[config.mk]
export PLATFORM = asap7
export DESIGN_NAME = uart_core
export DESIGN_NICKNAME = d
export VERILOG_FILES = /design/src/rtl/uart_core.sv
export SDC_FILE = /design/constraint.sdc
export NUM_CORES = 1
export LEC_CHECK = 0
export BUFFER_PORTS_ARGS = -buffer_cell BUFx4_ASAP7_75t_R
export CAP_MARGIN = 40
export CORE_MARGIN = 1.2
export CORE_UTILIZATION = 40
export CORNER = TC
export DETAILED_ROUTE_END_ITERATION = 10
export MAX_ROUTING_LAYER = M5
export PLACE_DENSITY = 0.7
export SYNTH_ARGS = -nofsm -noshare
export SYNTH_HDL_FRONTEND = slang
export SYNTH_SLANG_ARGS = --single-unit
export TNS_END_PERCENT = 100
[constraint.sdc]
# times in ps, capacitances in fF
create_clock -name CLK -period 310 [get_ports CLK]
set_input_delay 15.5 -clock CLK [delete_from_list [all_inputs] [get_ports CLK]]
set_output_delay 15.5 -clock CLK [all_outputs]
set_load 2 [all_outputs]
[src/rtl/uart_core.sv]
`default_nettype none
// ============================================================================
// Module   : uart_core
// Purpose  : Full-duplex UART transceiver on a single clock. Per-bit cycle
//            counters provide bit timing. TX uses a valid/ready handshake.
//            RX delivers each frame as a one-cycle valid pulse with frame and
//            parity flags.
// Options  : UART_CORE_PARITY_EN - when defined, an even-parity bit is added
//            after the data on TX and checked on RX.
// Revision : 1.0 - initial release
// ============================================================================
module uart_core #(
    parameter int CLKS_PER_BIT = 5208,
    parameter int DATA_BITS    = 8,
    parameter int STOP_BITS    = 1
) (
    input  logic                 CLK,
    input  logic                 RST,
    input  logic [DATA_BITS-1:0] tx_data,
    input  logic                 tx_valid,
    output logic                 tx_ready,
    output logic                 TX,
    input  logic                 RX,
    output logic [DATA_BITS-1:0] rx_data,
    output logic                 rx_valid,
    output logic                 rx_frame_err,
    output logic                 rx_parity_err,
    output logic                 rx_busy
);

    localparam int c_tx_cnt_w = $clog2(STOP_BITS * CLKS_PER_BIT);
    localparam int c_rx_cnt_w = $clog2(CLKS_PER_BIT);
    localparam int c_bit_w    = $clog2(DATA_BITS);

    localparam logic [c_tx_cnt_w-1:0] c_tx_bit_last  = c_tx_cnt_w'(CLKS_PER_BIT - 1);
    localparam logic [c_tx_cnt_w-1:0] c_tx_stop_last = c_tx_cnt_w'(STOP_BITS * CLKS_PER_BIT - 1);
    localparam logic [c_rx_cnt_w-1:0] c_rx_bit_last  = c_rx_cnt_w'(CLKS_PER_BIT - 1);
    localparam logic [c_rx_cnt_w-1:0] c_rx_half      = c_rx_cnt_w'(CLKS_PER_BIT / 2);
    localparam logic [c_bit_w-1:0]    c_data_last    = c_bit_w'(DATA_BITS - 1);

    typedef enum logic [2:0] {
        TX_IDLE   = 3'd0,
        TX_START  = 3'd1,
        TX_DATA   = 3'd2,
`ifdef UART_CORE_PARITY_EN
        TX_PARITY = 3'd3,
`endif
        TX_STOP   = 3'd4
    } tx_state_t;

    typedef enum logic [2:0] {
        RX_IDLE   = 3'd0,
        RX_START  = 3'd1,
        RX_DATA   = 3'd2,
`ifdef UART_CORE_PARITY_EN
        RX_PARITY = 3'd3,
`endif
        RX_STOP   = 3'd4
    } rx_state_t;

    // ------------------------------------------------------------------ TX
    tx_state_t              r_tx_state, w_tx_state_nxt;
    logic [c_tx_cnt_w-1:0]  r_tx_cnt,   w_tx_cnt_nxt;
    logic [c_bit_w-1:0]     r_tx_bit,   w_tx_bit_nxt;
    logic [DATA_BITS-1:0]   r_tx_shift, w_tx_shift_nxt;
    logic                   r_tx;
    logic                   w_tx_line_nxt;
    logic                   r_out_rst;
    logic                   r_rdy_en;
    logic                   w_tx_hs;
`ifdef UART_CORE_PARITY_EN
    logic                   r_tx_par;
`endif

    // Ready is held off for one whole cycle after reset release.
    assign tx_ready = r_rdy_en & ~RST & (r_tx_state == TX_IDLE);
    assign w_tx_hs  = tx_valid & tx_ready;
    assign TX       = r_tx;

    // TX next-state, counters and next line level (line is registered).
    always_comb begin
        w_tx_state_nxt = r_tx_state;
        w_tx_cnt_nxt   = r_tx_cnt + 1'b1;
        w_tx_bit_nxt   = r_tx_bit;
        w_tx_shift_nxt = r_tx_shift;
        case (r_tx_state)
            TX_IDLE: begin
                w_tx_cnt_nxt = '0;
                if (w_tx_hs) begin
                    w_tx_shift_nxt = tx_data;
                    w_tx_state_nxt = TX_START;
                end
            end
            TX_START: begin
                if (r_tx_cnt == c_tx_bit_last) begin
                    w_tx_cnt_nxt   = '0;
                    w_tx_bit_nxt   = '0;
                    w_tx_state_nxt = TX_DATA;
                end
            end
            TX_DATA: begin
                if (r_tx_cnt == c_tx_bit_last) begin
                    w_tx_cnt_nxt   = '0;
                    w_tx_shift_nxt = {1'b0, r_tx_shift[DATA_BITS-1:1]};
                    if (r_tx_bit == c_data_last) begin
`ifdef UART_CORE_PARITY_EN
                        w_tx_state_nxt = TX_PARITY;
`else
                        w_tx_state_nxt = TX_STOP;
`endif
                    end else begin
                        w_tx_bit_nxt = r_tx_bit + 1'b1;
                    end
                end
            end
`ifdef UART_CORE_PARITY_EN
            TX_PARITY: begin
                if (r_tx_cnt == c_tx_bit_last) begin
                    w_tx_cnt_nxt   = '0;
                    w_tx_state_nxt = TX_STOP;
                end
            end
`endif
            TX_STOP: begin
                if (r_tx_cnt == c_tx_stop_last) begin
                    w_tx_cnt_nxt   = '0;
                    w_tx_state_nxt = TX_IDLE;
                end
            end
            default: begin
                w_tx_cnt_nxt   = '0;
                w_tx_state_nxt = TX_IDLE;
            end
        endcase

        case (w_tx_state_nxt)
            TX_START:  w_tx_line_nxt = 1'b0;
            TX_DATA:   w_tx_line_nxt = w_tx_shift_nxt[0];
`ifdef UART_CORE_PARITY_EN
            TX_PARITY: w_tx_line_nxt = r_tx_par;
`endif
            default:   w_tx_line_nxt = 1'b1;
        endcase
    end

    // TX state register, registered line output and post-reset ready gate.
    always_ff @(posedge CLK) begin
        if (RST) begin
            r_tx_state <= TX_IDLE;
            r_tx_cnt   <= '0;
            r_tx_bit   <= '0;
            r_tx_shift <= '0;
            r_tx       <= 1'b1;
            r_out_rst  <= 1'b0;
            r_rdy_en   <= 1'b0;
`ifdef UART_CORE_PARITY_EN
            r_tx_par   <= 1'b0;
`endif
        end else begin
            r_tx_state <= w_tx_state_nxt;
            r_tx_cnt   <= w_tx_cnt_nxt;
            r_tx_bit   <= w_tx_bit_nxt;
            r_tx_shift <= w_tx_shift_nxt;
            r_tx       <= w_tx_line_nxt;
            r_out_rst  <= 1'b1;
            r_rdy_en   <= r_out_rst;
`ifdef UART_CORE_PARITY_EN
            if (w_tx_hs) begin
                r_tx_par <= ^tx_data;
            end
`endif
        end
    end

    // ------------------------------------------------------------------ RX
    logic                   r_rx_s1, r_rx_s2;
    rx_state_t              r_rx_state, w_rx_state_nxt;
    logic [c_rx_cnt_w-1:0]  r_rx_cnt,   w_rx_cnt_nxt;
    logic [c_bit_w-1:0]     r_rx_bit,   w_rx_bit_nxt;
    logic [DATA_BITS-1:0]   r_rx_shift, w_rx_shift_nxt;
    logic                   w_rx_done;
    logic [DATA_BITS-1:0]   r_rx_data;
    logic                   r_rx_valid;
    logic                   r_rx_ferr;
`ifdef UART_CORE_PARITY_EN
    logic                   r_rx_par_bad, w_rx_par_bad_nxt;
    logic                   r_rx_perr;
    assign rx_parity_err = r_rx_perr;
`else
    assign rx_parity_err = 1'b0;
`endif

    assign rx_data      = r_rx_data;
    assign rx_valid     = r_rx_valid;
    assign rx_frame_err = r_rx_ferr;
    assign rx_busy      = (r_rx_state != RX_IDLE);

    // Two-flop synchroniser for the asynchronous serial input (idles high).
    always_ff @(posedge CLK) begin
        if (RST) begin
            r_rx_s1 <= 1'b1;
            r_rx_s2 <= 1'b1;
        end else begin
            r_rx_s1 <= RX;
            r_rx_s2 <= r_rx_s1;
        end
    end

    // RX next-state: start-bit glitch check at half bit, then one sample per bit.
    always_comb begin
        w_rx_state_nxt = r_rx_state;
        w_rx_cnt_nxt   = r_rx_cnt + 1'b1;
        w_rx_bit_nxt   = r_rx_bit;
        w_rx_shift_nxt = r_rx_shift;
        w_rx_done      = 1'b0;
`ifdef UART_CORE_PARITY_EN
        w_rx_par_bad_nxt = r_rx_par_bad;
`endif
        case (r_rx_state)
            RX_IDLE: begin
                w_rx_cnt_nxt = '0;
                if (!r_rx_s2) begin
                    w_rx_state_nxt = RX_START;
                end
            end
            RX_START: begin
                if (r_rx_cnt == c_rx_half) begin
                    w_rx_cnt_nxt   = '0;
                    w_rx_bit_nxt   = '0;
                    w_rx_state_nxt = r_rx_s2 ? RX_IDLE : RX_DATA;
                end
            end
            RX_DATA: begin
                if (r_rx_cnt == c_rx_bit_last) begin
                    w_rx_cnt_nxt   = '0;
                    w_rx_shift_nxt = {r_rx_s2, r_rx_shift[DATA_BITS-1:1]};
                    if (r_rx_bit == c_data_last) begin
`ifdef UART_CORE_PARITY_EN
                        w_rx_state_nxt = RX_PARITY;
`else
                        w_rx_state_nxt = RX_STOP;
`endif
                    end else begin
                        w_rx_bit_nxt = r_rx_bit + 1'b1;
                    end
                end
            end
`ifdef UART_CORE_PARITY_EN
            RX_PARITY: begin
                if (r_rx_cnt == c_rx_bit_last) begin
                    w_rx_cnt_nxt     = '0;
                    w_rx_par_bad_nxt = r_rx_s2 ^ (^r_rx_shift);
                    w_rx_state_nxt   = RX_STOP;
                end
            end
`endif
            RX_STOP: begin
                if (r_rx_cnt == c_rx_bit_last) begin
                    w_rx_cnt_nxt   = '0;
                    w_rx_done      = 1'b1;
                    w_rx_state_nxt = RX_IDLE;
                end
            end
            default: begin
                w_rx_cnt_nxt   = '0;
                w_rx_state_nxt = RX_IDLE;
            end
        endcase
    end

    // RX state register and frame result registers (valid is a single pulse).
    always_ff @(posedge CLK) begin
        if (RST) begin
            r_rx_state <= RX_IDLE;
            r_rx_cnt   <= '0;
            r_rx_bit   <= '0;
            r_rx_shift <= '0;
            r_rx_data  <= '0;
            r_rx_valid <= 1'b0;
            r_rx_ferr  <= 1'b0;
`ifdef UART_CORE_PARITY_EN
            r_rx_par_bad <= 1'b0;
            r_rx_perr    <= 1'b0;
`endif
        end else begin
            r_rx_state <= w_rx_state_nxt;
            r_rx_cnt   <= w_rx_cnt_nxt;
            r_rx_bit   <= w_rx_bit_nxt;
            r_rx_shift <= w_rx_shift_nxt;
            r_rx_valid <= w_rx_done;
`ifdef UART_CORE_PARITY_EN
            r_rx_par_bad <= w_rx_par_bad_nxt;
`endif
            if (w_rx_done) begin
                r_rx_data <= r_rx_shift;
                r_rx_ferr <= ~r_rx_s2;
`ifdef UART_CORE_PARITY_EN
                r_rx_perr <= r_rx_par_bad;
`endif
            end
        end
    end

endmodule
`default_nettype wire

# == Yosys cells after proc, flatten, opt, wreduce, memory -nomap -nowiden ==
# Index checks and enable logic that the tools add are counted.
# totals
reg_bits,69
in_bits,12
output_inout_bits,14
word_cells,95
# classes
n_addsub,4
n_eq_ne,23
n_mux,31
bitwise_logic,6
reduce_logical,14
# op_table
cell,n
3-bit two-way mux,16
"13-bit by 1-bit adder with 13-bit output, second input constant",2
"13-bit equality test, second input constant",2
13-bit two-way mux,2
13-bit one-hot mux with 2 select lines,1
3-bit one-hot mux with 4 select lines,2
"2-bit != test, second input constant",10
8-bit two-way mux,2
8-bit one-hot mux with 2 select lines,1
"13-bit by 12-bit equality test with 1-bit output, second input constant",1
"3-bit equality test, second input constant",4
3-bit one-hot mux with 2 select lines,2
"3-bit by 1-bit equality test with 1-bit output, second input constant",3
"3-bit by 2-bit equality test with 1-bit output, second input constant",3
4-bit AND reduction,2
"3-bit by 1-bit adder with 3-bit output, second input constant",2
3-bit logical NOT,2
2-bit nonzero test,3
3-bit OR reduction,2
5-bit AND reduction,1
1-bit AND,3
1-bit two-way mux,3
1-bit NOT,3
3-bit AND reduction,1
other kinds (5),5

# == Longest topological paths before layout ==
# Gate-level depths: netlist of run 1.
# depth
word_depth,8
depth_mapped,8
mapped_depth_nobuf,6

# == Least setup slack after synthesis of run 1 ==
# No wires, ideal clock.
# synth_timing
path_type,reg-to-reg
startpoint,reg r_tx_cnt[3]
endpoint,reg r_tx_cnt[12]
setup_time_ps,15.0
t_arrival_ps,304.5
required_ps,295.0
setup_slack_ps,-9.5
path_stages_with_launch,7
path_buffers,0
period_less_slack_ps,319.5
cell_sequence,DFFHQNx1 -> OR5x1 -> OR4x1 -> OR4x1 -> OR2x2 -> XOR2x2 -> AND2x4
# synth_between
elab_chain_cells,2
word_cells_on_any_way,3
cone_classes,1 x add/sub; 1 x eq/ne; 1 x reduce/logical
# synth_rtl
item,line_no,source
from (decl),63,"logic [c_tx_cnt_w-1:0] r_tx_cnt, w_tx_cnt_nxt;"
from (signal assigned),161,r_tx_cnt <= w_tx_cnt_nxt;
branches (longest 2 deep; another with 13-bit by 1-bit adder with 13-bit output),--,
# Parallel ways; which one is timed is not known.
# A chain may end at the register's enable or synchronous reset.

# == Final worst setup path of run 1 ==
# layout_timing
startpoint,reg r_rx_cnt[2]
endpoint,reg r_rx_shift[6]
# layout_between
elab_chain_cells,2
# layout_rtl
item,line_no,source
from (decl),178,"logic [c_rx_cnt_w-1:0] r_rx_cnt, w_rx_cnt_nxt;"
from (signal assigned),287,r_rx_cnt <= w_rx_cnt_nxt;
13-bit equality test,234,if (r_rx_cnt == c_rx_bit_last) begin
2-bit AND reduction (no source line),--,
to (signal assigned),289,r_rx_shift <= w_rx_shift_nxt;
to (decl),180,"logic [DATA_BITS-1:0] r_rx_shift, w_rx_shift_nxt;"
# No other way between the ends.

==> out/metrics.cfg, run 1 <==
[worst_hold_path]
whs_path_depth = 3
hp-class = input port to flip-flop
hold-path-endpoint = r_tx_shift[3]
min_from = tx_data[3]

[synthesis]
synth_top_area_frac = 0.436
synth_cell_types = 29
yosys.area.top_type = DFFHQNx1
syn-num-nets = 373
syn_avg_cell_area_sq_um = 0.128
async_flop_share = 0
synth_seq_cells = 69
synth_cells = 361
yosys-top-cells-area = DFFHQNx1 44%, AND3x1 6.6%, AO21x1 5.5%, OA211x2 4.8%, INVx1 4.7%
syn_area_sq_um = 46.1
synth_warnings = 1
ys_seq_area_frac = 0.436
synth_flop_cell = DFFHQNx1

[layout]
area_growth_pct = 16.4
drive_gt1_frac = 0.316
fillCellCount = 556
nNetsFinal = 415
insertedDiodeCount = 0
final_core_util = 0.476

[timing]
setup_tns_ps = 0
maxSlewHeadroom = 0.711
finalWorstSetupSlack_ps = 14.7
max_freq_ghz = 3.39
finalCritPeriodShare = 0.953
min_period_ps = 295
skew_ps = 3.86
final_hold_viol_count = 0
finalSetupViolations = 0
slew_violations = 0
tightest_slew_ps = 92.4
rsz0062_at_grt = false

[pwr]
power_density_nw_per_um2 = 11100
p_sw_frac = 0.262
power_frac_clock = 0.355
p_switching_w = 0.000157
comb_power_share = 0.178
internal-power_w = 0.000441
p_leak_nw = 52.5
pwr-share-seq = 0.467
ir_worst_vdd_mv = 3.92

[floorplan]
fp-row-count = 39
coreArea_sq_um = 113
die_w_um = 13.1
die-area_sq_um = 173
dieHeight_um = 13.1
boundaryPins = 26
start_util = 0.409

[global_route]
overflow = 0
grt_pass1_wl_um = 1250
grt_pass1_vias = 2815
grt_util_all_layers = 0.0699
grt_max_degree = 41

[setup_path]
worstReg2RegStart = r_rx_cnt[2]
cp_data_arrival_time_ps = 353
end_kind = flip-flop
critPathSlowestCell = DFFHQNx1
crit_path_start_kind = flip-flop
crit_path_cell_trace = OR3x1, NOR3x1, AND3x1, BUFx3, NAND2x1, OA211x2
reg2reg_slack_ps = 15
critPathMaxStageDelay_ps = 66
critPathMaxFanout = 26
critical_path_class = flip-flop to flip-flop
reg2reg_depth = 6
required_ps = 368
worstReg2RegEnd = r_rx_shift[6]

[clock_tree]
cts_resized = 0
clk_pin_slew_ps = 21
clock_latency_ps = 62
h-tree-depth = 3
tritoncts = done
cts-root-buf = BUFx4
cts_made_buffers = 9
cts_buffer_depth = 2
cts_sinks = 69

[placed_design]
hpwl_um = 524
gp_congestion = 0.584
portBuffers = 24
post-place-ws_ps = 14.8

[drt]
wl_per_cell_um = 1.52
post-route-drc-count = 0
dr.pass1.iters = 4
drt-initial-drc-count = 107
drt-vias-per-instance = 6.29
vias = 3059
totalWireLength_um = 737
final_antenna_net_count = 0

[run_status]
status = finished clean

[flow_run]
cap_viol_max_count = 0

==> flip-flops by register name (all words and copies together), names as in the netlist, 3 cells and up <==
name and flops:
r_tx_state 3, r_rx_state 3, r_tx_cnt 13, r_rx_cnt 13, r_tx_bit 3, rx_data 8, r_rx_shift 8, r_tx_shift 8
r_rx_bit 3
==> Yosys cell counts (6+ instances only) <==
cell type  count
AND2x2        15
AND3x1        35
AND4x1         6
AO21x1        29
AO32x1         6
BUFx2         18
DFFHQNx1      69
INVx1         50
NAND2x1       23
NOR2x1        12
OA211x2       19
OA21x2        10
OR2x2         12
OR3x1         15
XOR2x2         6
==> stage by stage <==
step / cell area, sq um / hold slack, ps / power, W / std cells
floorplan: 46.1 / 25.6 / 0.000379 / 361
global placement: 51.0 / 45.8 / 0.000395 / 462
detailed placement: 51.0 / 46.3 / 0.000395 / 462
CTS: 53.5 / 0.338 / 0.000600 / 484
global route: 53.6 / 0.479 / 0.000615 / 486
finish: 53.6 / 3.07 / 0.000598 / 486
==> routing by layer <==
metal  wire length [um]  vias up  global-route usage
M1                    -     1316                   -
M2                  324     1617               0.123
M4                   47       19              0.0187
M5                   24        0              0.0239
M6                    0        0                   -
M7                    0        -                   -
M3                  341      107              0.0982
==> worst max-delay path, delay by kind of cell (launching register included) <==
family                 cells  cell delay [ps]
flip-flops                 1               66
AND/OR/NAND/NOR            4              130
AO/OA/AOI/OAI              1               44
buffers and inverters      1               42
==> kinds of logic (layout without fill, tap and decap cells) <==
group / after synthesis / count (layout) / share of synthesized area
AO/OA/AOI/OAI: 80 / 80 / 0.188
other: 1 / 1 / 0.000949
AND/OR/NAND/NOR: 135 / 135 / 0.272
XOR/XNOR: 7 / 7 / 0.0247
flip-flops: 69 / 69 / 0.436
buffers and inverters: 69 / 116 / 0.0778
==> how the worst max path moves through the flow <==
stage | to | from | depth (start not counted)
CTS | r_rx_cnt[12] | r_rx_cnt[3] | 6
finish | r_rx_shift[6] | r_rx_cnt[2] | 6
detailed placement | r_rx_cnt[12] | r_rx_cnt[3] | 6
global route | rx_data[1] | r_rx_cnt[2] | 6
global placement | r_rx_cnt[12] | r_rx_cnt[3] | 6
floorplan | r_tx_cnt[12] | r_tx_cnt[3] | 6
==> power by group through the flow <==
stage               clock network (W)  registers [W]  logic (W)
floorplan                           0       0.000288  0.0000911
global placement                    0       0.000290   0.000105
global route                 0.000224       0.000280   0.000112
finish                       0.000212       0.000279   0.000107
detailed placement                  0       0.000290   0.000105
CTS                          0.000214       0.000279   0.000106
==> repair_timing <==
item                      CTS  global route
hold endpoints to repair    8             2
setup buffers               0             0
hold buffers                6             2
==> area by class of cell <==
type	instances	area [sq um]	share of cell area
Clock buffer	15	1.98	0.0370
Clock inverter	1	0.0729	0.00136
Inverter	50	2.19	0.0408
Multi-Input combinational cell	222	22.4	0.417
Sequential cell	69	20.1	0.375
Tap cell	78	2.27	0.0424
Tie cell	1	0.0437	0.000815
Timing Repair Buffer	50	4.61	0.0859
==> placed cells by master, fill, tap and decap left out, drive strengths merged, types with 6 or more instances in the layout <==
| master | synthesis | routed |
|---|---|---|
| OR2 | 12 | 12 |
| AND3 | 35 | 35 |
| AND2 | 16 | 16 |
| OR3 | 15 | 15 |
| OA21 | 10 | 10 |
| AO21 | 29 | 29 |
| NAND2 | 23 | 23 |
| NOR2 | 12 | 12 |
| INV | 50 | 51 |
| BUF | 19 | 65 |
| DFFHQN | 69 | 69 |
| AND4 | 6 | 6 |
| AO32 | 6 | 6 |
| OA211 | 19 | 19 |
| XOR2 | 6 | 6 |
Power figures use the tool's default switching activity.
==> run 2, diff against run 1 <==
--- a/config.mk
+++ b/config.mk
@@ -7,6 +7,7 @@
 export LEC_CHECK = 0
 export BUFFER_PORTS_ARGS = -buffer_cell BUFx4_ASAP7_75t_R
 export CAP_MARGIN = 40
+export CORE_ASPECT_RATIO = 1.1
 export CORE_MARGIN = 1.2
 export CORE_UTILIZATION = 40
 export CORNER = TC
==> out/metrics.cfg, run 2 (synthesis gave the netlist of run 1 again) <==
[drt]
vias = 3105
wl_per_cell_um = 1.52
final_antenna_net_count = 0
post-route-drc-count = 0
dr.pass1.iters = 4
totalWireLength_um = 748
drt-initial-drc-count = 50
drt-vias-per-instance = 6.32

[layout]
insertedDiodeCount = 0
most-common-layout-cells = 69 x DFFHQNx1, 50 x INVx1, 35 x AND3x1
seq_area_sq_um = 20.1
reg_top3 = r_rx_cnt: 13 flops, r_tx_cnt: 13 flops
final_common_cell = DFFHQNx1
multi_input_area_sq_um = 22.4
nNetsFinal = 417
area_growth_pct = 16.2
final_core_util = 0.477
fillCellCount = 580
drive_gt1_frac = 0.318
final_area_sq_um = 53.6

[placed_design]
placed_cell_area_sq_um = 51.2
portBuffers = 24
gp_congestion = 0.609
hpwl_um = 532

[floorplan]
coreArea_sq_um = 112
die-area_sq_um = 173
fp-row-count = 41
die_w_um = 12.6
boundaryPins = 26
dieHeight_um = 13.7
start_util = 0.410

[timing]
rsz0062_at_grt = false
final_hold_viol_count = 0
skew_ps = 4.49
finalSetupViolations = 0
maxSlewHeadroom = 0.708
finalCritPeriodShare = 0.955
max_freq_ghz = 3.38
min_period_ps = 296
slew_violations = 0
tightest_slew_ps = 93.5

[setup_path]
critPathMaxFanout = 4
crit_top_cell = OR4x1
crit_path_start_kind = flip-flop
critical_path_class = flip-flop to flip-flop
cp_data_arrival_time_ps = 347
end_kind = flip-flop
path_delay_family = simple AND/OR/NAND/NOR gates
critPathBufInv = 0
critPathMaxStageDelay_ps = 65
critPathSlowestCell = DFFHQNx1
required_ps = 361
crit_path_cell_trace = OR5x1, OR4x1, OR4x1, OR2x2, XOR2x2, AND2x4

[clock_tree]
cts_setup_buffers = 0
clk_pin_slew_ps = 19
tritoncts = done
cts_made_buffers = 9
clock_latency_ps = 62
h-tree-depth = 3
cts_sinks = 69
cts_buffer_depth = 2
cts-root-buf = BUFx4

[global_route]
grt_util_all_layers = 0.0732
overflow = 0
grt_max_degree = 41
grt_pass1_wl_um = 1290
grt_pass1_vias = 2925

[worst_hold_path]
hp-class = input port to flip-flop

[run_status]
status = finished clean

[flow_run]
cap_viol_max_count = 0

[pwr]
p_leak_nw = 52.1
ir_worst_vdd_mv = 4.29
finalPower_w = 0.000563
power_density_nw_per_um2 = 10500

==> run 2: metrics by stage <==
step                      instances  hold WS [ps]  setup WS (ps)  setup TNS, ps
after floorplan                 361          25.6          -3.83          -3.83
after global placement          466          46.7           17.2              0
final                           491          5.01           14.0              0
after CTS                       488          1.10           12.8              0
after detailed placement        466          46.9           12.1              0
after global routing            491          1.69           6.11              0
==> run 2: final timing paths <==
check                            startpoint             to  slack (ps)  depth (start not counted)
worst max-delay path            r_tx_cnt[3]   r_tx_cnt[12]          14                          6
worst min-delay path             tx_data[4]  r_tx_shift[4]           5                          3
worst max register to register  r_tx_cnt[3]   r_tx_cnt[12]          14                          6
worst min register to register      r_rx_s1        r_rx_s2          47                          1
==> run 2: power breakdown <==
| part | internal (W) | leakage, nW | switching [W] |
|---|---|---|---|
| combinational | 0.0000502 | 35.1 | 0.0000569 |
| clock | 0.0000893 | 1.93 | 0.0000866 |
| sequential | 0.000272 | 15.1 | 0.00000755 |
| total | 0.000412 | 52.1 | 0.000151 |
==> run 2: routing by layer <==
layer  vias up  track usage  wire length, um
M2        1661        0.129              336
M1        1318            -                -
M4          18       0.0163               37
M6           0            -                0
M3         108        0.105              348
M7           -            -                0
M5           0       0.0259               26
==> run 2: layout make-up <==
cell class,instances,share of cell area
multi-input combinational,222,0.417
tap,82,0.0447
inverter,50,0.0408
tie,1,0.000817
sequential,69,0.376
clock buffer,15,0.0302
timing repair buffer,52,0.0904
==> run 2: repair_timing <==
action	4_1_cts	5_1_grt
hold buffers	7	3
resized for setup	0	1
endpoints found under the hold margin	9	3
endpoints found under the setup margin	0	1
==> run 2: worst register-to-register path, stage delays in order, from the launching register on <==
cell	delay, ps
DFFHQNx1	65
OR5x1	54
OR4x1	39
OR4x1	47
OR2x2	29
XOR2x2	34
AND2x4	18
